**config.mk**
```make
export PLATFORM = asap7
export DESIGN_NAME = phase_inc_calibrator_flat
export DESIGN_NICKNAME = d
export VERILOG_FILES = /design/src/rtl/phase_inc_calibrator_if.sv /design/src/rtl/phase_inc_calibrator.sv /design/src/flat_wrapper.sv
export SDC_FILE = /design/constraint.sdc
export NUM_CORES = 2
export LEC_CHECK = 0
export BUFFER_PORTS_ARGS = -buffer_cell BUFx2_ASAP7_75t_R
export CAP_MARGIN = 20
export CORE_ASPECT_RATIO = 1.1
export CORE_UTILIZATION = 35
export CORNER = TC
export CTS_CLUSTER_SIZE = 28
export DETAILED_ROUTE_END_ITERATION = 7
export GPL_TIMING_DRIVEN = 0
export HOLD_SLACK_MARGIN = 5.0
export PLACE_DENSITY = 0.6
export SLEW_MARGIN = 25
export SYNTH_ARGS = -nofsm -noshare
export SYNTH_HDL_FRONTEND = slang
export SYNTH_SLANG_ARGS = --single-unit
```
**constraint.sdc**
```tcl
# times in ps, capacitances in fF
create_clock -name CLK -period 1080 [get_ports CLK]
set_clock_uncertainty 10 [all_clocks]
set_input_delay 54 -clock CLK [delete_from_list [all_inputs] [get_ports CLK]]
set_output_delay 54 -clock CLK [all_outputs]
set_load 2 [all_outputs]
```
**src/rtl/phase_inc_calibrator_if.sv**
```systemverilog
// Handshake/bus bundle for phase_inc_calibrator.
// master: drives start, refTick, phaseInc and observes the result outputs.
// slave: the calibrator; receives requests and ticks and drives the results.
interface phase_inc_calibrator_if;
    logic        start;
    logic        refTick;
    logic [31:0] phaseInc;
    logic [31:0] phaseIncCorr;
    logic [31:0] measCount;
    logic        valid;
    logic        busy;
    logic        sat;
    logic        error;

    modport master (
        output start, refTick, phaseInc,
        input  phaseIncCorr, measCount, valid, busy, sat, error
    );

    modport slave (
        input  start, refTick, phaseInc,
        output phaseIncCorr, measCount, valid, busy, sat, error
    );
endinterface

```
**src/rtl/phase_inc_calibrator.sv**
```systemverilog
// Measures CLK cycles over a refTick gate and corrects an NCO phase increment:
// phaseIncCorr = floor(phaseInc * EXPECTED_COUNT / M), saturated to 32 bits.
// Ports: CLK, RST (async, active high); bus (slave): start, refTick, phaseInc in;
// phaseIncCorr, measCount, valid, busy, sat, error out (all registered).
module phase_inc_calibrator #(
    parameter int unsigned GATE_TICKS     = 1,
    parameter logic [31:0] EXPECTED_COUNT = 32'd50000000,
    parameter int unsigned TIMEOUT_CYCLES = 100000000
) (
    input logic                   CLK,
    input logic                   RST,
    phase_inc_calibrator_if.slave bus
);

    localparam logic [31:0] GATE_LIM = 32'(GATE_TICKS);
    localparam logic [31:0] TIME_LIM = 32'(TIMEOUT_CYCLES);

    typedef enum logic [2:0] {IDLE, ARM, COUNT, MULT, DIV, DONE} state_t;

    state_t      state;
    state_t      stateNext;
    logic [31:0] incLatched;
    logic [31:0] mCount;
    logic [31:0] tickCnt;
    logic [31:0] idleCnt;
    logic [63:0] quot;
    logic [31:0] rem;
    logic [5:0]  stepCnt;

    logic        accept;
    logic        timeout;
    logic        gateClose;
    logic        mOverflow;
    logic        errSet;
    logic [32:0] shifted;
    logic [32:0] diff;
    logic        trialFits;
    logic        unusedTop;

    // busy stays high through the valid cycle, so a new start is only taken
    // once the result pulse has dropped.
    assign accept    = (state == IDLE) && bus.start && !bus.busy;
    assign timeout   = (idleCnt + 32'd1) >= TIME_LIM;
    assign gateClose = bus.refTick && ((tickCnt + 32'd1) == GATE_LIM);
    assign mOverflow = (mCount == 32'hFFFF_FFFE);

    // Restoring divide step: the remainder is always below M, so bit 32 of
    // whichever candidate is kept is zero.
    assign shifted   = {rem, quot[63]};
    assign trialFits = shifted >= {1'b0, mCount};
    assign diff      = shifted - {1'b0, mCount};
    assign unusedTop = diff[32] | shifted[32];

    always_ff @(posedge CLK or posedge RST) begin
        if (RST) state <= IDLE;
        else     state <= stateNext;
    end

    always_comb begin
        stateNext = state;
        errSet    = 1'b0;
        unique case (state)
            IDLE:  if (accept) stateNext = ARM;
            ARM: begin
                if (bus.refTick) begin
                    stateNext = COUNT;
                end else if (timeout) begin
                    stateNext = IDLE;
                    errSet    = 1'b1;
                end
            end
            COUNT: begin
                if (mOverflow || (!bus.refTick && timeout)) begin
                    stateNext = IDLE;
                    errSet    = 1'b1;
                end else if (gateClose) begin
                    stateNext = MULT;
                end
            end
            MULT:  stateNext = DIV;
            DIV:   if (stepCnt == 6'd63) stateNext = DONE;
            DONE:  stateNext = IDLE;
            default: stateNext = IDLE;
        endcase
    end

    always_ff @(posedge CLK or posedge RST) begin
        if (RST) begin
            incLatched       <= '0;
            mCount           <= '0;
            tickCnt          <= '0;
            idleCnt          <= '0;
            quot             <= '0;
            rem              <= '0;
            stepCnt          <= '0;
            bus.phaseIncCorr <= '0;
            bus.measCount    <= '0;
            bus.valid        <= 1'b0;
            bus.busy         <= 1'b0;
            bus.sat          <= 1'b0;
            bus.error        <= 1'b0;
        end else begin
            bus.valid <= 1'b0;
            bus.busy  <= (stateNext != IDLE) || (state == DONE);
            unique case (state)
                IDLE: begin
                    if (accept) begin
                        incLatched <= bus.phaseInc;
                        idleCnt    <= '0;
                        bus.error  <= 1'b0;
                    end
                end
                ARM: begin
                    if (bus.refTick) begin
                        mCount  <= '0;
                        tickCnt <= '0;
                        idleCnt <= '0;
                    end else begin
                        idleCnt <= idleCnt + 32'd1;
                    end
                end
                COUNT: begin
                    mCount <= mCount + 32'd1;
                    if (bus.refTick) begin
                        tickCnt <= tickCnt + 32'd1;
                        idleCnt <= '0;
                    end else begin
                        idleCnt <= idleCnt + 32'd1;
                    end
                end
                MULT: begin
                    quot    <= 64'(incLatched) * 64'(EXPECTED_COUNT);
                    rem     <= '0;
                    stepCnt <= '0;
                end
                DIV: begin
                    quot    <= {quot[62:0], trialFits};
                    rem     <= trialFits ? diff[31:0] : shifted[31:0];
                    stepCnt <= stepCnt + 6'd1;
                end
                DONE: begin
                    bus.measCount <= mCount;
                    bus.valid     <= 1'b1;
                    if (quot[63:32] != 32'd0) begin
                        bus.phaseIncCorr <= 32'hFFFF_FFFF;
                        bus.sat          <= 1'b1;
                    end else begin
                        bus.phaseIncCorr <= quot[31:0];
                        bus.sat          <= 1'b0;
                    end
                end
                default: ;
            endcase
            if (errSet) bus.error <= 1'b1;
        end
    end

endmodule

```
**src/flat_wrapper.sv**
```systemverilog
// flat-port wrapper written by rule: the top's interface ports become plain ports
module phase_inc_calibrator_flat 
#(
    parameter int unsigned GATE_TICKS     = 1,
    parameter logic [31:0] EXPECTED_COUNT = 32'd50000000,
    parameter int unsigned TIMEOUT_CYCLES = 100000000
)
  (CLK, RST, bus_start, bus_refTick, bus_phaseInc, bus_phaseIncCorr, bus_measCount, bus_valid, bus_busy, bus_sat, bus_error);
  phase_inc_calibrator_if bus_i ();
  input logic CLK;
  input logic RST;
  input wire logic [$bits(bus_i.start)-1:0] bus_start;
  input wire logic [$bits(bus_i.refTick)-1:0] bus_refTick;
  input wire logic [$bits(bus_i.phaseInc)-1:0] bus_phaseInc;
  output wire logic [$bits(bus_i.phaseIncCorr)-1:0] bus_phaseIncCorr;
  output wire logic [$bits(bus_i.measCount)-1:0] bus_measCount;
  output wire logic [$bits(bus_i.valid)-1:0] bus_valid;
  output wire logic [$bits(bus_i.busy)-1:0] bus_busy;
  output wire logic [$bits(bus_i.sat)-1:0] bus_sat;
  output wire logic [$bits(bus_i.error)-1:0] bus_error;
  assign bus_i.start = bus_start;
  assign bus_i.refTick = bus_refTick;
  assign bus_i.phaseInc = bus_phaseInc;
  assign bus_phaseIncCorr = bus_i.phaseIncCorr;
  assign bus_measCount = bus_i.measCount;
  assign bus_valid = bus_i.valid;
  assign bus_busy = bus_i.busy;
  assign bus_sat = bus_i.sat;
  assign bus_error = bus_i.error;
  phase_inc_calibrator #(.GATE_TICKS(GATE_TICKS), .EXPECTED_COUNT(EXPECTED_COUNT), .TIMEOUT_CYCLES(TIMEOUT_CYCLES)) u_core (.CLK(CLK), .RST(RST), .bus(bus_i));
endmodule
```
==> out/metrics.cfg <==
[cts]
cts_root_buf=BUFx8
ctsResizeCount=0
clk_pin_slew_ps=17
htree_levels=1
cts.sinks=301
cts_max_path_buffers=3
cts_tree=done
insertion_delay_ps=98
numCtsBuffers=21

[floorplanning]
die-area_mm2=0.00133
fp.coreArea_mm2=0.00118
rows=133
die_h_um=38.1
boundaryPins=104
start_util=0.353
chipWidth_um=34.9

[timing]
hold_viol_final=0
finalSetupViolations=0
fmax_mhz=984
rsz0062_at_grt=false
drv_slew=0
post-route-period-util=0.941
period_needed_ps=1016
fin_ws_ps=64.0
tightest_slew_ps=147
relSlewSlack=0.541

[worst_setup_path]
path_common_cell=FAx1
cpLargestDelayFamily=adder cells
worstPathRequired_ps=1147
critPathKind=reg2reg
start_kind=flip-flop
r2r_slack_ps=64
crit_path_end_kind=flip-flop
critPathMaxFanout=10
cpMaxStageDelayCell=DFFASRHQNx1
cpPeakStageDelay_ps=81
arrival_ps=1084
critPathBufInv=6

[placement]
placed_cell_area_um2=449
gp_congestion=0.594
dp_slack_ps=39.8
numPlacedInstances=3949
dp_hpwl_mm=7.47
port_buffers=102

[detailed_routing]
wl_m4_um=702
drc=0
drt_iter0_drc=723
wl_m3_mm=4.87
vias=29000
dr.max_layer_used=M5
drt-m2-wl_mm=3.50
routed_wl_mm=9.23
routedWlPerCell_um=2.27
drt_pass1_iterations=6
viasPerCell=7.14
drtAntennaViolNets=0

[synth]
synth_common_cells=622 x INVx1, 301 x DFFASRHQNx1, 259 x FAx1, 232 x XNOR2x2, 211 x AO21x1
synth_area_um2=415
ys_seq_elements=301
async_reset_ff_frac=1.00
synth_area_leaders=DFFASRHQNx1 27%, FAx1 13%, XNOR2x2 9.0%
synth.most_common_cell=INVx1
synthXorXnorAreaFrac=0.120
synth_comb_area_leader=compound AO/OA/AOI/OAI gates
synth-compound-area-share=0.203
synth_ff_type=DFFASRHQNx1
synth-simple-area-share=0.161
synthDistinctLibCells=40
syn_area_per_cell_um2=0.130
synthCells=3206
yosysTopAreaCellShare=0.275
seq_area_frac_synth=0.275
ys_warn_count=1
synth_fa_ha_area_frac=0.145
synth_top_area_cell=DFFASRHQNx1

[global_route]
grt_first_pass_wirelength_mm=14.4
grt_usage=0.0833
grt_pass1_vias=26700
grt_max_degree=45
gr-total-overflow=0

[job]
maxCapViolations=0

[layout]
design_area_um2=463
nets=4006
final-instance-count-excl-fill=4059
area_delta_synth_final_pct=11.5
insertedDiodeCount=0
fillers=5977
regArea_um2=114
multi_input_area_um2=261
layout-drive-gt1-share=0.329

[run_status]
status=finished clean

[hold_path]
hp-class=in2async

[registers in the layout, summed over array words and instances, names as in the netlist]
register	flops
u_core.bus.sat	1
u_core.tickCnt	32
u_core.bus.busy	1
u_core.rem	32
u_core.quot	64
u_core.incLatched	32
u_core.bus.error	1
u_core.state	3
u_core.bus.measCount	32
u_core.bus.phaseIncCorr	32
u_core.stepCnt	6
u_core.mCount	32
u_core.bus.valid	1
u_core.idleCnt	32
[through the flow]
stage | setup TNS (ps) | hold WS [ps] | utilization
floorplan | 0 | 45.0 | -
global placement | -27790 | 46.9 | 0.379
detailed placement | 0 | 47.0 | 0.381
CTS | 0 | 6.77 | 0.394
global route | 0 | 8.35 | 0.394
finish | 0 | 11.3 | 0.394
[area by class of cell]
cell class | instances | share of cell area
buffer | 178 | 0.0282
clock buffer | 24 | 0.0149
clock inverter | 14 | 0.00516
inverter | 622 | 0.0588
multi-input combinational | 2104 | 0.563
sequential | 301 | 0.246
tap | 333 | 0.0210
tie | 301 | 0.0284
timing repair buffer | 182 | 0.0340
[worst reg2reg max path: stages, from the launching register on]
cell and delay (ps):
DFFASRHQNx1 81, BUFx2 48, BUFx2 44, BUFx2 47, XNOR2x2 54, FAx1 75
FAx1 59, INVx1 21, FAx1 43, INVx1 22, FAx1 44, INVx1 20
FAx1 74, OR2x2 37, MAJx2 30, MAJx2 29, MAJx2 31, OR3x1 28
OA21x2 17, OA21x2 19, OA21x2 31, OAI21x1 22, AOI21x1 18, OA211x2 34
XOR2x2 37, AO21x1 20
[layer usage]
metal / up-vias / track usage
M1: 10500 / -
M2: 17000 / 0.196
M6: 0 / 0
M5: 0 / 0.00892
M3: 1362 / 0.184
M4: 96 / 0.0131
M7: - / 0
[logic make-up after synthesis]
| group | count (synthesis) |
|---|---|
| adders and majority gates | 315 |
| AOI/OAI and AO/OA | 753 |
| buffers and inverters | 800 |
| other | 1 |
| and+or+nand+nor | 726 |
| DFF | 301 |
| xor gates and xnor gates | 310 |
[placed cells by master (no fill, tap or decap), types with 56 or more instances in the layout]
cell / count
INVx1: 621
BUFx2: 348
DFFASRHQNx1: 301
TIEHIx1: 301
FAx1: 259
XNOR2x2: 232
AO21x1: 211
OA21x2: 186
NAND2x1: 137
OR2x2: 130
OR3x1: 116
OAI21x1: 96
NOR2x1: 91
AND2x2: 88
XOR2x2: 78
OAI22x1: 70
AND3x1: 67
MAJx2: 56
[path summary, 6_finish.rpt]
kind / from / end / depth (start not counted)
min: RST / u_core.tickCnt[28] / 5
max in group asynchronous: RST / u_core.bus.sat / 9
max reg2reg: u_core.incLatched[3] / u_core.quot[56] / 25
max: u_core.incLatched[3] / u_core.quot[56] / 25
min reg2reg: u_core.quot[16] / u_core.bus.phaseIncCorr[16] / 1
min in group CLK: bus_phaseInc[1] / u_core.incLatched[1] / 5
[what timing repair did]
| item | CTS | global route |
|---|---|---|
| hold buffers | 70 | 0 |
| endpoints found under the setup margin | 0 | 1 |
| setup buffers | 0 | 2 |
| hold endpoints to repair | 60 | 0 |
Power is left out: the tool's default activity adds up to more than one toggle a clock period on the data nets, which glitch-free logic cannot reach.
